File: src/rtl/seg7_scan_ctrl_if.sv
// ============================================================================
//  Module      : seg7_scan_ctrl_if
//  Description : Frame-load, decoder and display-pin signals of the
//                seg7_scan_ctrl 7-segment scan controller.
//  Revision    : 1.0 - initial release
// ============================================================================
`default_nettype none

interface seg7_scan_ctrl_if #(
    parameter int DIGITS = 8
);
    logic [4*DIGITS-1:0] data_in;
    logic [DIGITS-1:0]   dp_in;
    logic                load;
    logic                pending;
    logic                frame_tick;
    logic [3:0]          hex;
    logic [7:0]          seg_in;
    logic [7:0]          seg_out;
    logic [DIGITS-1:0]   an;

    modport master (
        output data_in, dp_in, load, seg_in,
        input  pending, frame_tick, hex, seg_out, an
    );

    modport slave (
        input  data_in, dp_in, load, seg_in,
        output pending, frame_tick, hex, seg_out, an
    );
endinterface

`default_nettype wire

File: src/rtl/seg7_scan_ctrl.sv
// ============================================================================
//  Module      : seg7_scan_ctrl
//  Description : Time-multiplexed, tear-free scan controller for a
//                common-anode multi-digit 7-segment display.
//                Optional macro SEG7_LZ_BLANK_EN enables leading-zero blanking.
//  Revision    : 1.0 - initial release
// ============================================================================
`default_nettype none

module seg7_scan_ctrl #(
    parameter int DIGITS       = 8,
    parameter int PRESCALE     = 100000,
    parameter int BLANK_CYCLES = 16
) (
    input  wire logic        clk,
    input  wire logic        rst_n,
    seg7_scan_ctrl_if.slave  bus
);
    localparam int PW = $clog2(PRESCALE);
    localparam int DW = (DIGITS > 1) ? $clog2(DIGITS) : 1;
    localparam int NW = 4 * DIGITS;

    localparam logic [PW-1:0] c_PCNT_MAX  = PW'(PRESCALE - 1);
    localparam logic [PW-1:0] c_BLANK_END = PW'(BLANK_CYCLES);
    localparam logic [DW-1:0] c_DIG_MAX   = DW'(DIGITS - 1);

    localparam logic [0:0] c_SLOT_BLANK = 1'b0;
    localparam logic [0:0] c_SLOT_LIT   = 1'b1;

    logic [PW-1:0]     r_pcnt;
    logic [DW-1:0]     r_dig;
    logic [NW-1:0]     r_stg_data;
    logic [DIGITS-1:0] r_stg_dp;
    logic [NW-1:0]     r_shd_data;
    logic [DIGITS-1:0] r_shd_dp;
    logic              r_pending;
    logic              r_frame_tick;
    logic [3:0]        r_hex;
    logic [0:0]        r_slot;
    logic [DIGITS-1:0] r_an;

    logic              w_pwrap;
    logic              w_boundary;
    logic [PW-1:0]     w_pcnt_nxt;
    logic [DW-1:0]     w_dig_nxt;
    logic [NW-1:0]     w_shd_data_nxt;
    logic [DIGITS-1:0] w_shd_dp_nxt;
    logic              w_lz_blank;
    logic [0:0]        w_slot_nxt;
    logic [DIGITS-1:0] w_an_nxt;
    logic [3:0]        w_hex_nxt;
    logic              w_unused_dec_dp;

    assign w_pwrap    = (r_pcnt == c_PCNT_MAX);
    assign w_boundary = w_pwrap && (r_dig == c_DIG_MAX);

    assign w_pcnt_nxt = w_pwrap ? '0 : r_pcnt + PW'(1);
    assign w_dig_nxt  = !w_pwrap ? r_dig :
                        (r_dig == c_DIG_MAX) ? '0 : r_dig + DW'(1);

    // A load landing on the boundary bypasses staging so it is not a frame late.
    assign w_shd_data_nxt = !w_boundary ? r_shd_data :
                            bus.load ? bus.data_in : r_stg_data;
    assign w_shd_dp_nxt   = !w_boundary ? r_shd_dp :
                            bus.load ? bus.dp_in : r_stg_dp;

`ifdef SEG7_LZ_BLANK_EN
    assign w_lz_blank = (w_dig_nxt != '0) && !w_shd_dp_nxt[w_dig_nxt] &&
                        ((w_shd_data_nxt >> {w_dig_nxt, 2'b00}) == '0);
`else
    assign w_lz_blank = 1'b0;
`endif

    // Slot state, anode and decoder nibble are computed from next-state values
    // so they change on the same edge as the counters they follow.
    assign w_slot_nxt = ((w_pcnt_nxt < c_BLANK_END) || w_lz_blank) ? c_SLOT_BLANK
                                                                     : c_SLOT_LIT;
    assign w_an_nxt   = (w_slot_nxt == c_SLOT_LIT) ? ~(DIGITS'(1) << w_dig_nxt) : '1;
    assign w_hex_nxt  = w_shd_data_nxt[{w_dig_nxt, 2'b00} +: 4];

    always_ff @(posedge clk or negedge rst_n) begin
        if (!rst_n) begin
            r_pcnt       <= '0;
            r_dig        <= '0;
            r_stg_data   <= '0;
            r_stg_dp     <= '0;
            r_shd_data   <= '0;
            r_shd_dp     <= '0;
            r_pending    <= 1'b0;
            r_frame_tick <= 1'b0;
            r_hex        <= 4'h0;
            r_slot       <= c_SLOT_BLANK;
            r_an         <= '1;
        end else begin
            r_pcnt       <= w_pcnt_nxt;
            r_dig        <= w_dig_nxt;
            r_shd_data   <= w_shd_data_nxt;
            r_shd_dp     <= w_shd_dp_nxt;
            r_frame_tick <= w_boundary;
            r_hex        <= w_hex_nxt;
            r_slot       <= w_slot_nxt;
            r_an         <= w_an_nxt;
            if (bus.load) begin
                r_stg_data <= bus.data_in;
                r_stg_dp   <= bus.dp_in;
            end
            if (w_boundary) begin
                r_pending <= 1'b0;
            end else if (bus.load) begin
                r_pending <= 1'b1;
            end
        end
    end

    // The decoder's own dp bit is replaced by the per-digit request.
    assign w_unused_dec_dp = bus.seg_in[0];

    assign bus.seg_out    = (r_slot == c_SLOT_LIT) ? {bus.seg_in[7:1], ~r_shd_dp[r_dig]}
                                                   : 8'hFF;
    assign bus.an         = r_an;
    assign bus.hex        = r_hex;
    assign bus.pending    = r_pending;
    assign bus.frame_tick = r_frame_tick;

endmodule

`default_nettype wire
File: src/flat_wrapper.sv
// flat-port wrapper written by rule: the top's interface ports become plain ports
module seg7_scan_ctrl_flat 
#(
    parameter int DIGITS       = 8,
    parameter int PRESCALE     = 100000,
    parameter int BLANK_CYCLES = 16
)
  (clk, rst_n, bus_data_in, bus_dp_in, bus_load, bus_seg_in, bus_pending, bus_frame_tick, bus_hex, bus_seg_out, bus_an);
  seg7_scan_ctrl_if #(.DIGITS(DIGITS)) bus_i ();
  input  wire logic clk;
  input  wire logic rst_n;
  input wire logic [$bits(bus_i.data_in)-1:0] bus_data_in;
  input wire logic [$bits(bus_i.dp_in)-1:0] bus_dp_in;
  input wire logic [$bits(bus_i.load)-1:0] bus_load;
  input wire logic [$bits(bus_i.seg_in)-1:0] bus_seg_in;
  output wire logic [$bits(bus_i.pending)-1:0] bus_pending;
  output wire logic [$bits(bus_i.frame_tick)-1:0] bus_frame_tick;
  output wire logic [$bits(bus_i.hex)-1:0] bus_hex;
  output wire logic [$bits(bus_i.seg_out)-1:0] bus_seg_out;
  output wire logic [$bits(bus_i.an)-1:0] bus_an;
  assign bus_i.data_in = bus_data_in;
  assign bus_i.dp_in = bus_dp_in;
  assign bus_i.load = bus_load;
  assign bus_i.seg_in = bus_seg_in;
  assign bus_pending = bus_i.pending;
  assign bus_frame_tick = bus_i.frame_tick;
  assign bus_hex = bus_i.hex;
  assign bus_seg_out = bus_i.seg_out;
  assign bus_an = bus_i.an;
  seg7_scan_ctrl #(.DIGITS(DIGITS), .PRESCALE(PRESCALE), .BLANK_CYCLES(BLANK_CYCLES)) u_core (.clk(clk), .rst_n(rst_n), .bus(bus_i));
endmodule
File: config.mk
export PLATFORM = asap7
export DESIGN_NAME = seg7_scan_ctrl_flat
export DESIGN_NICKNAME = d
export VERILOG_FILES = /design/src/rtl/seg7_scan_ctrl_if.sv /design/src/rtl/seg7_scan_ctrl.sv /design/src/flat_wrapper.sv
export SDC_FILE = /design/constraint.sdc
export NUM_CORES = 1
export LEC_CHECK = 0
export BUFFER_PORTS_ARGS = -buffer_cell BUFx2_ASAP7_75t_R
export CAP_MARGIN = 20
export CORE_ASPECT_RATIO = 1.1
export CORE_UTILIZATION = 45
export CORNER = WC
export DETAILED_ROUTE_END_ITERATION = 6
export GPL_TIMING_DRIVEN = 0
export MAX_ROUTING_LAYER = M5
export PLACE_DENSITY = 0.7
export SYNTH_ARGS = -nofsm -noshare
export SYNTH_HDL_FRONTEND = slang
export SYNTH_SLANG_ARGS = --single-unit
File: constraint.sdc
# times in ps, capacitances in fF
create_clock -name clk -period 790 [get_ports clk]
set_clock_uncertainty 10 [all_clocks]
set_input_delay 118.5 -clock clk [delete_from_list [all_inputs] [get_ports clk]]
set_output_delay 118.5 -clock clk [all_outputs]
set_load 1 [all_outputs]
**Yosys cells after proc, flatten, opt, wreduce, memory -nomap -nowiden**

Index checks and enable logic that the tools add are counted.

- Input bits: 51
- Bits in registers: 115

- Equal/unequal tests: 2
- Add/subtract/negate cells: 2
- Order comparisons: 2
- Bitwise gates (word level): 2
- Shift operators: 2
- Reduce and logical (&&, ||, !) cells: 2
- Multiplexer cells: 13

Operator list:

| operator | count |
|---|---|
| 2-to-1 mux 32 bit | 2 |
| indexed part select 32 x 6 -> 4 bit | 1 |
| 2-to-1 mux 8 bit | 3 |
| adder 17 x 1 -> 17 bit, second input constant | 1 |
| equality test 17 bit, second input constant | 1 |
| less-than comparator 17 x 5 -> 1 bit, second input constant | 1 |
| 2-to-1 mux 17 bit | 1 |
| NOT 8 bit | 1 |
| << shifter 1 x 3 -> 8 bit, first input constant | 1 |
| 2-to-1 mux 3 bit | 2 |
| less-than comparator 3 x 4 -> 1 bit, second input constant | 1 |
| 2-to-1 mux 1 bit | 4 |
| adder 3 x 1 -> 3 bit, second input constant | 1 |
| binary-select mux 1 bit (select 3 bit) | 1 |
| equality test 3 bit, second input constant | 1 |
| nonzero test 2 bit | 1 |
| logical AND 1 bit | 1 |
| NOT 1 bit | 1 |

**Longest topological paths before layout**

Gate-level depths: netlist of the first run.

- Word-level depth: 6
- Depth in mapped cells: 10
- Gate-level depth less buffers: 8

**Least setup slack after synthesis of the first run**

OpenSTA, ideal clock, no wires.

- Kind: reg-to-reg
- From: reg u_core.r_pcnt[0]
- To: reg u_core.r_hex[2] (netlist: u_core.bus.hex[2])
- Setup time: 34.0 ps
- Stages on the path, launching flop included: 11
- Arrival: 560.1 ps
- Period minus slack after synthesis: 604.1 ps
- Setup slack: 185.9 ps
- Cell sequence: DFFASRHQNx1 > OR5x1 > BUFx6f > OR4x1 > BUFx6f > OR3x2 > BUFx2 > NAND2x1 > OA211x2 > OR4x1 > OA21x2

- Cells in the longest elaborated chain, start to end: 4

RTL lines:

| element | RTL line | text |
|---|---|---|
| from (decl) | seg7_scan_ctrl.sv:30 | `logic [PW-1:0] r_pcnt;` |
| from (signal assigned) | seg7_scan_ctrl.sv:95 | `r_pcnt <= w_pcnt_nxt;` |
| equality test 17 bit * | seg7_scan_ctrl.sv:54 | `assign w_pwrap = (r_pcnt == c_PCNT_MAX);` |
| logical AND 1 bit | seg7_scan_ctrl.sv:55 | `assign w_boundary = w_pwrap && (r_dig == c_DIG_MAX);` |
| 2-to-1 mux 32 bit | seg7_scan_ctrl.sv:62 | `assign w_shd_data_nxt = !w_boundary ? r_shd_data :` |
| indexed part select 32 x 6 -> 4 bit * | seg7_scan_ctrl.sv:79 | `assign w_hex_nxt = w_shd_data_nxt[{w_dig_nxt, 2'b00} +: 4];` |
| via u_core.w_hex_nxt[2] | seg7_scan_ctrl.sv:51 | `logic [3:0] w_hex_nxt;` |
| to (signal assigned) | seg7_scan_ctrl.sv:100 | `r_hex <= w_hex_nxt;` |
| to (decl) | seg7_scan_ctrl.sv:38 | `logic [3:0] r_hex;` |

The timed path passes the listed nets; every way through them passes the cells marked *.
A chain may end at the register's enable or synchronous reset.

**Worst setup path in the final report of the first run**

- From: reg u_core.r_pcnt[0]
- To: reg u_core.r_an[6] (netlist: u_core.bus.an[6])

- Cells in the longest elaborated chain, start to end: 5

RTL lines:

| element | RTL line | text |
|---|---|---|
| branches (longest 4 deep; another with adder 17 x 1 -> 17 bit) | -- |  |
| 2-to-1 mux 8 bit * | seg7_scan_ctrl.sv:78 | `assign w_an_nxt = (w_slot_nxt == c_SLOT_LIT) ? ~(DIGITS'(1) << w_dig_nxt) : '1;` |
| via u_core.w_an_nxt[6] | seg7_scan_ctrl.sv:50 | `logic [DIGITS-1:0] w_an_nxt;` |
| to (signal assigned) | seg7_scan_ctrl.sv:102 | `r_an <= w_an_nxt;` |
| to (decl) | seg7_scan_ctrl.sv:40 | `logic [DIGITS-1:0] r_an;` |

Mark *: on every way through the listed nets, which the timed path passes.

==> results of run 1 <==
[worst max-delay path, delay by kind of cell, from the launching register on]
family / cells / cell delay, ps
xor gates and xnor gates: 1 / 50
buffers and inverters: 1 / 36
and+or+nand+nor: 6 / 396
DFF: 1 / 115
[registers in the layout, summed over array words and instances, names as in the netlist, 3 cells and up]
name               flops
u_core.r_shd_dp        8
u_core.r_stg_dp        8
u_core.r_stg_data     32
u_core.bus.an          8
u_core.bus.hex         4
u_core.r_dig           3
u_core.r_pcnt         17
u_core.r_shd_data     32
[layout make-up]
class / instances / area share (%)
multi-input cells: 307 / 31.61
well taps: 102 / 2.989
repair buffers: 74 / 6.080
clock buffers: 26 / 4.776
tie cells: 115 / 5.054
plain buffers: 35 / 3.516
flip-flops and latches: 115 / 43.80
clock inverters: 5 / 0.4541
inverters: 37 / 1.714
[cells by family after synthesis]
kind of cell / synth area share (%)
AOI/OAI and AO/OA: 19.37
xor gates and xnor gates: 1.598
buffers and inverters: 6.481
DFF: 54.28
other: 0.05447
and+or+nand+nor: 18.21
[worst max-delay path by stage]
stage / startpoint / slack [ps] / cells after the start / end
after floorplan: u_core.r_pcnt[0] / 186 / 10 / u_core.bus.hex[2]
after global placement: u_core.r_pcnt[0] / 158 / 8 / u_core.bus.an[5]
after detailed placement: u_core.r_pcnt[0] / 157 / 8 / u_core.bus.an[5]
after CTS: u_core.r_pcnt[0] / 149 / 8 / u_core.bus.an[6]
after global routing: u_core.r_pcnt[0] / 130 / 8 / u_core.bus.an[2]
final: u_core.r_pcnt[0] / 142 / 8 / u_core.bus.an[6]
[metrics by stage]
| step | total power [mW] | instance area (um^2) | hold WS, ps | utilization, % |
|---|---|---|---|---|
| detailed placement | 0.1265 | 94.25 | 84.30 | 53.93 |
| global route | 0.2857 | 99.52 | 13.55 | 56.95 |
| global placement | 0.1253 | 93.44 | 82.87 | 53.48 |
| floorplan | 0.1174 | 85.29 | 65.66 | - |
| finish | 0.2773 | 99.52 | 19.17 | 56.95 |
| CTS | 0.2792 | 99.52 | 18.21 | 56.95 |
[layer usage]
layer | global-route usage [%] | wire length (um) | vias up
M1 | - | - | 1965
M2 | 18.05 | 551 | 2865
M3 | 15.72 | 738 | 280
M4 | 2.830 | 123 | 49
M5 | 2.881 | 52 | 0
M6 | - | 0 | 0
M7 | - | 0 | -
[power by group]
| group | internal, mW | switching, mW |
|---|---|---|
| Combinational | 0.00969 | 0.0129 |
| Clock | 0.0983 | 0.0542 |
| Sequential | 0.0995 | 0.00166 |
| Total | 0.207 | 0.0687 |
[Yosys cell counts (all sizes together)]
cell | count | area share [%]
AND2 | 15 | 1.6
AND3 | 4 | 0.44
AND4 | 4 | 0.54
AND5 | 3 | 0.65
AO21 | 46 | 5.0
AO22 | 2 | 0.34
AO221 | 1 | 0.18
AO222 | 3 | 0.65
AO32 | 3 | 0.44
AOI21 | 9 | 1.3
AOI22 | 1 | 0.18
BUF | 35 | 4.4
DFFASRHQN | 115 | 54
INV | 37 | 2.1
NAND2 | 42 | 4.6
NAND3 | 1 | 0.20
NOR2 | 44 | 4.8
NOR3 | 2 | 0.40
OA21 | 42 | 5.3
OA211 | 12 | 1.7
OA22 | 2 | 0.36
OA31 | 7 | 1.9
OAI21 | 13 | 1.9
OR2 | 17 | 1.9
OR3 | 18 | 2.0
OR4 | 4 | 0.51
OR5 | 4 | 0.60
TIEHI | 1 | 0.054
XNOR2 | 3 | 0.60
XOR2 | 5 | 1.0
[what timing repair did]
item,CTS,global route
hold endpoints to repair,24,0
hold buffers,1,0
gates resized for setup,0,0
==> metrics.yaml, run 1 <==
worst_setup_path:
  arrival_ps: 723
  r2r-end: "u_core.bus.an[6]"
  cp-end-kind: "register"
  start_kind: "register"
  crit_fanout: 9
  cp_data_required_time_ps: 866
  crit_type: "reg2reg"
  critPathMaxStageDelay_ps: 115
  r2r.worst_path.cells: 8
  critPathSlowestCell: "DFFASRHQNx1"
  rr_startpoint: "u_core.r_pcnt[0]"
  ff2ff_setup_slack_ps: 142
  crit_chain: "OR5x1 > BUFx6f > OR5x2 > OR2x2 > XNOR2x2 > AND4x1 > AND3x1 > OR3x1"
global_route:
  grtUsageTotal_pct: 10.44
  grt_pass1_wl_mm: 2.404
  grt_pass1_vias: 4969
  grt_start_max_net_pins: 47
  grt_overflow: 0
synth:
  yosys_warnings: 1
  syn-cell-area_um2: 80.31
  synth.yosys.seq_area_share_pct: 54.28
  post_synth_inst_count: 495
  synth.avg_cell_area_um2: 0.1622
  ys_types: 43
  ys_ff_latch: 115
floorplan:
  die_area_um2: 236.0
  placeableCoreArea_um2: 174.7
  initial_core_util_pct: 45.96
  rows: 51
  die_y_um: 16.01
  die_w_um: 14.74
  pin_count: 73
clock_tree:
  clk_pin_slew_ps: 20
  cts_htree_levels: 4
  cts_setup_buffers: 0
  clockBufferDepth: 2
  cts_sinks: 115
  cts_buffers: 17
  worstSkewPairLatency_ps: 123
  cts_tree: "built"
  root_buffer: "BUFx4"
layout:
  multiInputGateArea_um2: 31.46
  fill_cells: 900
  seq_area_um2: 43.59
  stdcell_count: 816
  area_growth_pct: 23.93
  diodes: 0
  fin_nets: 753
  drive_gt1_share_pct: 35.71
  final_cell_mix: "115 x DFFASRHQNx1, 115 x TIEHIx1, 94 x BUFx2"
sta:
  max_freq_mhz: 1544
  maxSlewViolCount: 0
  rsz0062_at_grt: "false"
  fin_tns_setup_ps: 0
  hold_viol: 0
  setup_ws_ps: 142.5
  tightest_slew_ps: 138.1
  setup_violations: 0
  fin_crit_sh_pct: 81.97
  max_slew_margin_pct: 56.85
  period_minus_slack_ps: 647.5
power:
  leakage_nw: 1092
  vdd_ir_drop_max_mv: 1.194
  p_per_area_nw_per_um2: 2786
placed_design:
  dp_cells: 784
  gp_congestion: 0.5998
  dp_slack_ps: 157.0
  post-dp-hpwl_mm: 1.110
  portBuffers: 71
routing:
  drc: 0
  ant_nets: 0
  wl_per_cell_um: 1.795
  vias_per_cell: 6.322
  drt_iter0_markers: 96
  wl_mm: 1.465
  drt_first_pass_iters: 3
  vias: 5159
min_path:
  min_path_type: "in2async"
status:
  outcome: "finished, final reports clean"
job:
  max-cap-violations: 0
Note: power is estimated with default switching activity, not from simulation.
==> inputs of run 2 (changes only) <==
--- a/config.mk
+++ b/config.mk
@@ -5,6 +5,7 @@
 export SDC_FILE = /design/constraint.sdc
 export NUM_CORES = 1
 export LEC_CHECK = 0
+export ABC_AREA = 1
 export BUFFER_PORTS_ARGS = -buffer_cell BUFx2_ASAP7_75t_R
 export CAP_MARGIN = 20
 export CORE_ASPECT_RATIO = 1.1
@@ -13,7 +14,7 @@
 export DETAILED_ROUTE_END_ITERATION = 6
 export GPL_TIMING_DRIVEN = 0
 export MAX_ROUTING_LAYER = M5
-export PLACE_DENSITY = 0.7
+export PLACE_DENSITY = 0.69
 export SYNTH_ARGS = -nofsm -noshare
 export SYNTH_HDL_FRONTEND = slang
 export SYNTH_SLANG_ARGS = --single-unit
==> constraint.sdc (replaced) <==
# times in ps, capacitances in fF
create_clock -name clk -period 654 [get_ports clk]
set_clock_uncertainty 10 [all_clocks]
set_input_delay 98.1 -clock clk [delete_from_list [all_inputs] [get_ports clk]]
set_output_delay 98.1 -clock clk [all_outputs]
set_load 1 [all_outputs]
==> metrics.yaml, run 2 <==
floorplan:
  pin_count: 73  # unchanged
  die_area_um2: 267.2  # +13%
  rows: 55  # +7.8%
  die_w_um: 15.68  # +6.4%
  initial_core_util_pct: 45.82  # -0.14 points
  placeableCoreArea_um2: 202.1  # +16%
  die_y_um: 17.04  # +6.5%
sta:
  tightest_slew_ps: 179.5  # +41.44 ps
  maxSlewViolCount: 0  # unchanged
  max_freq_mhz: 1599
  fin_crit_sh_pct: 95.65
  whs_ps: 18.36  # -0.8098 ps
  hold_viol: 0  # unchanged
  period_minus_slack_ps: 625.6
  setup_ws_ps: 28.44  # -114.0 ps
  max_slew_margin_pct: 43.91  # -13 points
  setup_violations: 0  # unchanged
  fin_tns_setup_ps: 0  # unchanged
  rsz0062_at_grt: "false"
clock_tree:
  cts_sinks: 115  # unchanged
  cts_setup_buffers: 0  # unchanged
  root_buffer: "BUFx4"
  clk_pin_slew_ps: 21  # about the same
  cts_tree: "built"
  cts_buffers: 17  # unchanged
  clockBufferDepth: 2  # unchanged
  cts_htree_levels: 4  # unchanged
  worstSkewPairLatency_ps: 124  # about the same
synth:
  ys_types: 33  # -23%
  ys_ff_latch: 115  # unchanged
  synth.top_cell.area_share_pct: 47.09  # -7.2 points
  yosys_warnings: 1  # unchanged
  syn-cell-area_um2: 92.58  # +15%
  synth_commonest_cells: "115 x DFFASRHQNx1, 83 x NOR2x1, 82 x INVx1"
  synth_largest_area_cell: "DFFASRHQNx1"
  synth.yosys.seq_area_share_pct: 47.09  # -7.2 points
  synth.most_common_cell: "DFFASRHQNx1"
  ys.flop_type: "DFFASRHQNx1"
  synth.avg_cell_area_um2: 0.1456  # -10%
  post_synth_inst_count: 636  # +28%
  async_flop_share_pct: 100.0  # unchanged
  ys_top_cells_by_area: "DFFASRHQNx1 47%, NOR2x1 7.8%, NAND2x1 6.0%"
job:
  max-cap-violations: 0  # unchanged
min_path:
  min_path_type: "in2reg"
layout:
  fin_nets: 901  # +20%
  diodes: 0  # unchanged
  stdcell_count: 973  # +19%
  area_growth_pct: 21.62
  largestRegisters: "u_core.r_shd_data (32), u_core.r_stg_data (32), u_core.r_pcnt (17)"
  drive_gt1_share_pct: 27.23  # -8.5 points
  final_cell_mix: "115 x DFFASRHQNx1, 115 x TIEHIx1, 97 x BUFx2"
routing:
  ant_nets: 0  # unchanged
  vias_per_cell: 6.080  # -3.8%
  drt_first_pass_iters: 4  # +1
  wl_per_cell_um: 1.772  # -1.3%
  vias: 5916  # +15%
  drc: 0  # unchanged
  drt_iter0_markers: 115  # +20%
  wl_mm: 1.724  # +18%
status:
  outcome: "finished, final reports clean"
power:
  leakage_nw: 1187  # +8.7%
  p_per_area_nw_per_um2: 2959  # +6.2%
  vdd_ir_drop_max_mv: 1.089  # -8.8%
global_route:
  m2_usage_pct: 19.89  # +1.8 points
  m4_usage_pct: 1.935  # -0.90 points
  busiest_layer: "M2"
  grt_pass1_vias: 5620  # +13%
  grtUsageTotal_pct: 10.90  # +0.47 points
  grt_pass1_wl_mm: 2.804  # +17%
  grt_overflow: 0  # unchanged
  grt_start_max_net_pins: 42  # -11%
  grt_use_m3_pct: 16.40  # +0.68 points
placed_design:
  portBuffers: 70  # -1.4%
  gp_congestion: 0.5795  # -3.4%
  dp_cells: 932  # +19%
  post-dp-hpwl_mm: 1.305  # +18%
  dp_slack_ps: 42.33  # -114.7 ps
worst_setup_path:
  crit_type: "reg2out"
  cp-end-kind: "primary output"
  cp_data_required_time_ps: 546  # -320 ps
  arrival_ps: 517  # -206 ps
  crit_fanout: 19  # +10
  start_kind: "register"
run 2: cell count changes after synthesis, sizes merged, moves of 15 or more:
cell	change
OAI21	+33
NAND3	+16
OR3	-15
INV	+55
NAND2	+29
NOR2	+53
run 2: cells by family after synthesis:
logic type | count (synthesis) | share of synthesized area, %
other | 1 | 0.04724
buffers and inverters | 122 | 7.528
DFF | 115 | 47.09
xor gates and xnor gates | 7 | 1.213
and+or+nand+nor | 234 | 26.35
AOI/OAI and AO/OA | 157 | 17.78
run 2: metrics by stage:
stage	util [%]	power [mW]	instance area [um^2]
2_1_floorplan	-	0.1380	97.57
3_3_place_gp	52.40	0.1481	105.9
3_5_place_dp	52.79	0.1493	106.7
4_1_cts	55.67	0.3356	112.5
5_1_grt	55.72	0.3442	112.6
6_report	55.72	0.3332	112.6
run 2: what timing repair did:
action / in CTS / in global routing
hold buffers: 9 / 1
resized for setup: 1 / 2
setup endpoints to repair: 1 / 1
pin swaps: 0 / 0
endpoints found under the hold margin: 41 / 6
run 2: worst paths after layout:
path / depth (start not counted) / slack, ps / endpoint / start
setup / recovery: 6 / 28 / bus_seg_out[0] / u_core.r_dig[2]
hold / removal: 4 / 18 / u_core.r_stg_data[12] / bus_data_in[12]
setup reg to reg: 12 / 36 / u_core.bus.hex[1] / u_core.r_pcnt[12]
hold reg to reg: 0 / 79 / u_core.r_pcnt[0] / u_core.r_pcnt[0]
max in group asynchronous: 4 / 463 / u_core.bus.an[7] / rst_n
min in group asynchronous: 3 / 21 / u_core.r_stg_data[11] / rst_n
run 2: layout make-up:
cell class	instances	area (um^2)
clock buffer	23	4.403
inverter	92	4.214
tap	110	3.208
tie	115	5.030
buffer	29	2.726
timing repair buffer	82	6.634
multi-input combinational	398	41.98
fill	1073	89.48
clock inverter	9	0.8165
sequential	115	43.59
run 2: routing by layer:
metal,part of all wire (%),up-vias,wire length [um]
M1,-,2320,-
M2,40,3281,697
M3,50,249,858
M4,6.2,66,107
M5,3.5,0,61
M6,0,0,0
M7,0,-,0
run 2: worst max-delay path, stage by stage (launching register included):
cell         delay (ps)
DFFASRHQNx1          80
BUFx2                66
INVx2                50
BUFx4f               68
AND2x2               48
AO221x1              47
BUFx2                33
run 2: power by group:
group | switching, mW | leakage (nW) | internal, mW | total (mW)
Sequential | 0.00167 | 249 | 0.115 | 0.117
Combinational | 0.0177 | 835 | 0.0126 | 0.0311
Clock | 0.0711 | 103 | 0.114 | 0.185
==> inputs of run 3 (changes only) <==
--- a/config.mk
+++ b/config.mk
@@ -8,7 +8,7 @@
 export ABC_AREA = 1
 export BUFFER_PORTS_ARGS = -buffer_cell BUFx2_ASAP7_75t_R
 export CAP_MARGIN = 20
-export CORE_ASPECT_RATIO = 1.1
+export CORE_ASPECT_RATIO = 1.75
 export CORE_UTILIZATION = 45
 export CORNER = WC
 export DETAILED_ROUTE_END_ITERATION = 6
==> metrics.yaml, run 3 (synthesis gave the netlist of run 2 again) <==
power:
  leakage_nw: 1179  # -0.66%
  swShare_pct: 26.41  # -0.74 points
  p_clk_share_pct: 54.6  # -1.0 points
  p_switching_mw: 0.08608  # -4.8%
  comb_power_share_pct: 9.5  # +0.2 points
  intPower_mw: 0.2387  # -1.2%
  seq_power_share_pct: 35.9  # +0.9 points
  vdd_ir_drop_max_mv: 1.567  # +44%
  total_power_mw: 0.3260  # -2.2%
  p_per_area_nw_per_um2: 2883  # -2.6%
layout:
  fin_nets: 900  # -0.11%
  largestRegisters: "u_core.r_shd_data (32), u_core.r_stg_data (32), u_core.r_pcnt (17)"
  area_growth_pct: 22.14
  final_cell_mix: "115 x DFFASRHQNx1, 115 x TIEHIx1, 99 x BUFx2"
  diodes: 0  # unchanged
  drive_gt1_share_pct: 27.15  # -0.084 points
sta:
  rsz0062_at_grt: "false"
  maxSlewViolCount: 0  # unchanged
  fin_crit_sh_pct: 96.49  # +0.83 points
  max_freq_mhz: 1585  # -0.87%
  hold_viol: 0  # unchanged
  period_minus_slack_ps: 631.0  # +5.459 ps
  max_slew_margin_pct: 40.75  # -3.2 points
  fin_tns_setup_ps: 0  # unchanged
  setup_violations: 0  # unchanged
  tightest_slew_ps: 189.6  # +10.10 ps
global_route:
  grt_start_max_net_pins: 48  # +14%
  grtUsageTotal_pct: 11.29  # +0.38 points
  grt_overflow: 0  # unchanged
  grt_pass1_wl_mm: 2.952  # +5.3%
  grt_pass1_vias: 6038  # +7.4%
worst_setup_path:
  r2r.worst_path.cells: 10  # -2
  crit_fanout: 19  # unchanged
  arrival_ps: 523  # +5 ps
  rr_startpoint: "u_core.r_pcnt[0]"
  crit_type: "reg2out"
  cp_data_required_time_ps: 546  # about the same
  start_kind: "register"
  cp-end-kind: "primary output"
  cp-startpoint: "u_core.r_dig[2]"
floorplan:
  initial_core_util_pct: 46.01  # +0.20 points
  die_w_um: 12.84  # -18%
  pin_count: 73  # unchanged
  placeableCoreArea_um2: 201.2  # -0.43%
  rows: 69  # +25%
  die_y_um: 20.97  # +23%
  die_area_um2: 269.3  # +0.81%
placed_design:
  gp_congestion: 0.6059  # +4.6%
  post-dp-hpwl_mm: 1.460  # +12%
  portBuffers: 70  # unchanged
clock_tree:
  cts_htree_levels: 4  # unchanged
  clockBufferDepth: 2  # unchanged
  cts_sinks: 115  # unchanged
  cts_setup_buffers: 0  # unchanged
  clk_pin_slew_ps: 22  # about the same
  root_buffer: "BUFx4"
  cts_buffers: 17  # unchanged
  cts_tree: "built"
  worstSkewPairLatency_ps: 123  # about the same
min_path:
  min_path_type: "in2async"
job:
  max-cap-violations: 0  # unchanged
routing:
  wl_per_cell_um: 1.817  # +2.5%
  vias: 5993  # +1.3%
  drc: 0  # unchanged
  ant_nets: 0  # unchanged
  vias_per_cell: 5.993  # -1.4%
  drt_first_pass_iters: 3  # -1
  wl_mm: 1.817  # +5.4%
  drt_iter0_markers: 132  # +15%
status:
  outcome: "finished, final reports clean"
run 3: changes by cell type in the layout (fill, tap and decap cells not counted), sizes merged:
cell	previous run	this run
INV	101	99
BUF	134	135
run 3: power by group through the flow:
stage / logic [mW] / clock network, mW / registers, mW
finish: 0.0311 / 0.178 / 0.117
floorplan: 0.0191 / 0 / 0.119
detailed placement: 0.0302 / 0 / 0.119
global route: 0.0331 / 0.186 / 0.117
CTS: 0.0310 / 0.180 / 0.117
global placement: 0.0286 / 0 / 0.119
run 3: timing repair:
action,in CTS,in global routing
gates resized for setup,1,0
setup endpoints to repair,1,0
hold buffers,9,0
endpoints found under the hold margin,47,0
run 3: cell type report:
| type | instances | area (um^2) |
|---|---|---|
| Fill cell | 999 | 88.12 |
| Timing Repair Buffer | 81 | 6.561 |
| Clock inverter | 7 | 0.5395 |
| Tie cell | 115 | 5.030 |
| Tap cell | 138 | 4.024 |
| Inverter | 92 | 4.214 |
| Buffer | 29 | 2.697 |
| Clock buffer | 25 | 4.447 |
| Sequential cell | 115 | 43.59 |
| Multi-Input combinational cell | 398 | 41.98 |
run 3: worst paths after layout:
| kind | to | slack (ps) |
|---|---|---|
| max | bus_seg_out[0] | 23 |
| min | u_core.r_pcnt[13] | 8 |
| max reg2reg | u_core.bus.hex[2] | 31 |
| min reg2reg | u_core.r_pcnt[0] | 78 |
| max in group asynchronous | u_core.bus.an[5] | 481 |
| min in group clk | u_core.r_stg_data[10] | 19 |
run 3: routing by layer:
metal | vias up | part of all wire (%) | wire length [um] | global-route usage [%]
M7 | - | 0 | 0 | -
M3 | 221 | 60 | 1087 | 20.89
M6 | 0 | 0 | 0 | -
M5 | 0 | 4.2 | 76 | 2.926
M2 | 3379 | 32 | 580 | 15.82
M4 | 75 | 4.0 | 73 | 1.899
M1 | 2318 | - | - | -
run 3: worst max-delay path, stage by stage (launching register included):
cell	delay [ps]
DFFASRHQNx1	79
BUFx2	61
INVx2	47
BUFx3	76
AND2x2	53
AO221x1	49
BUFx2	33
run 3: metrics by stage:
stage	cells	hold WS, ps	setup slack, ps	util (%)	instance area (um^2)
detailed placement	960	78.63	32.63	53.43	107.5
floorplan	750	45.26	110.8	-	97.57
global placement	958	77.83	38.82	53.03	106.7
finish	1000	7.677	22.98	56.20	113.1
global route	1000	4.659	0.4196	56.20	113.1
CTS	1000	6.320	14.71	56.20	113.1
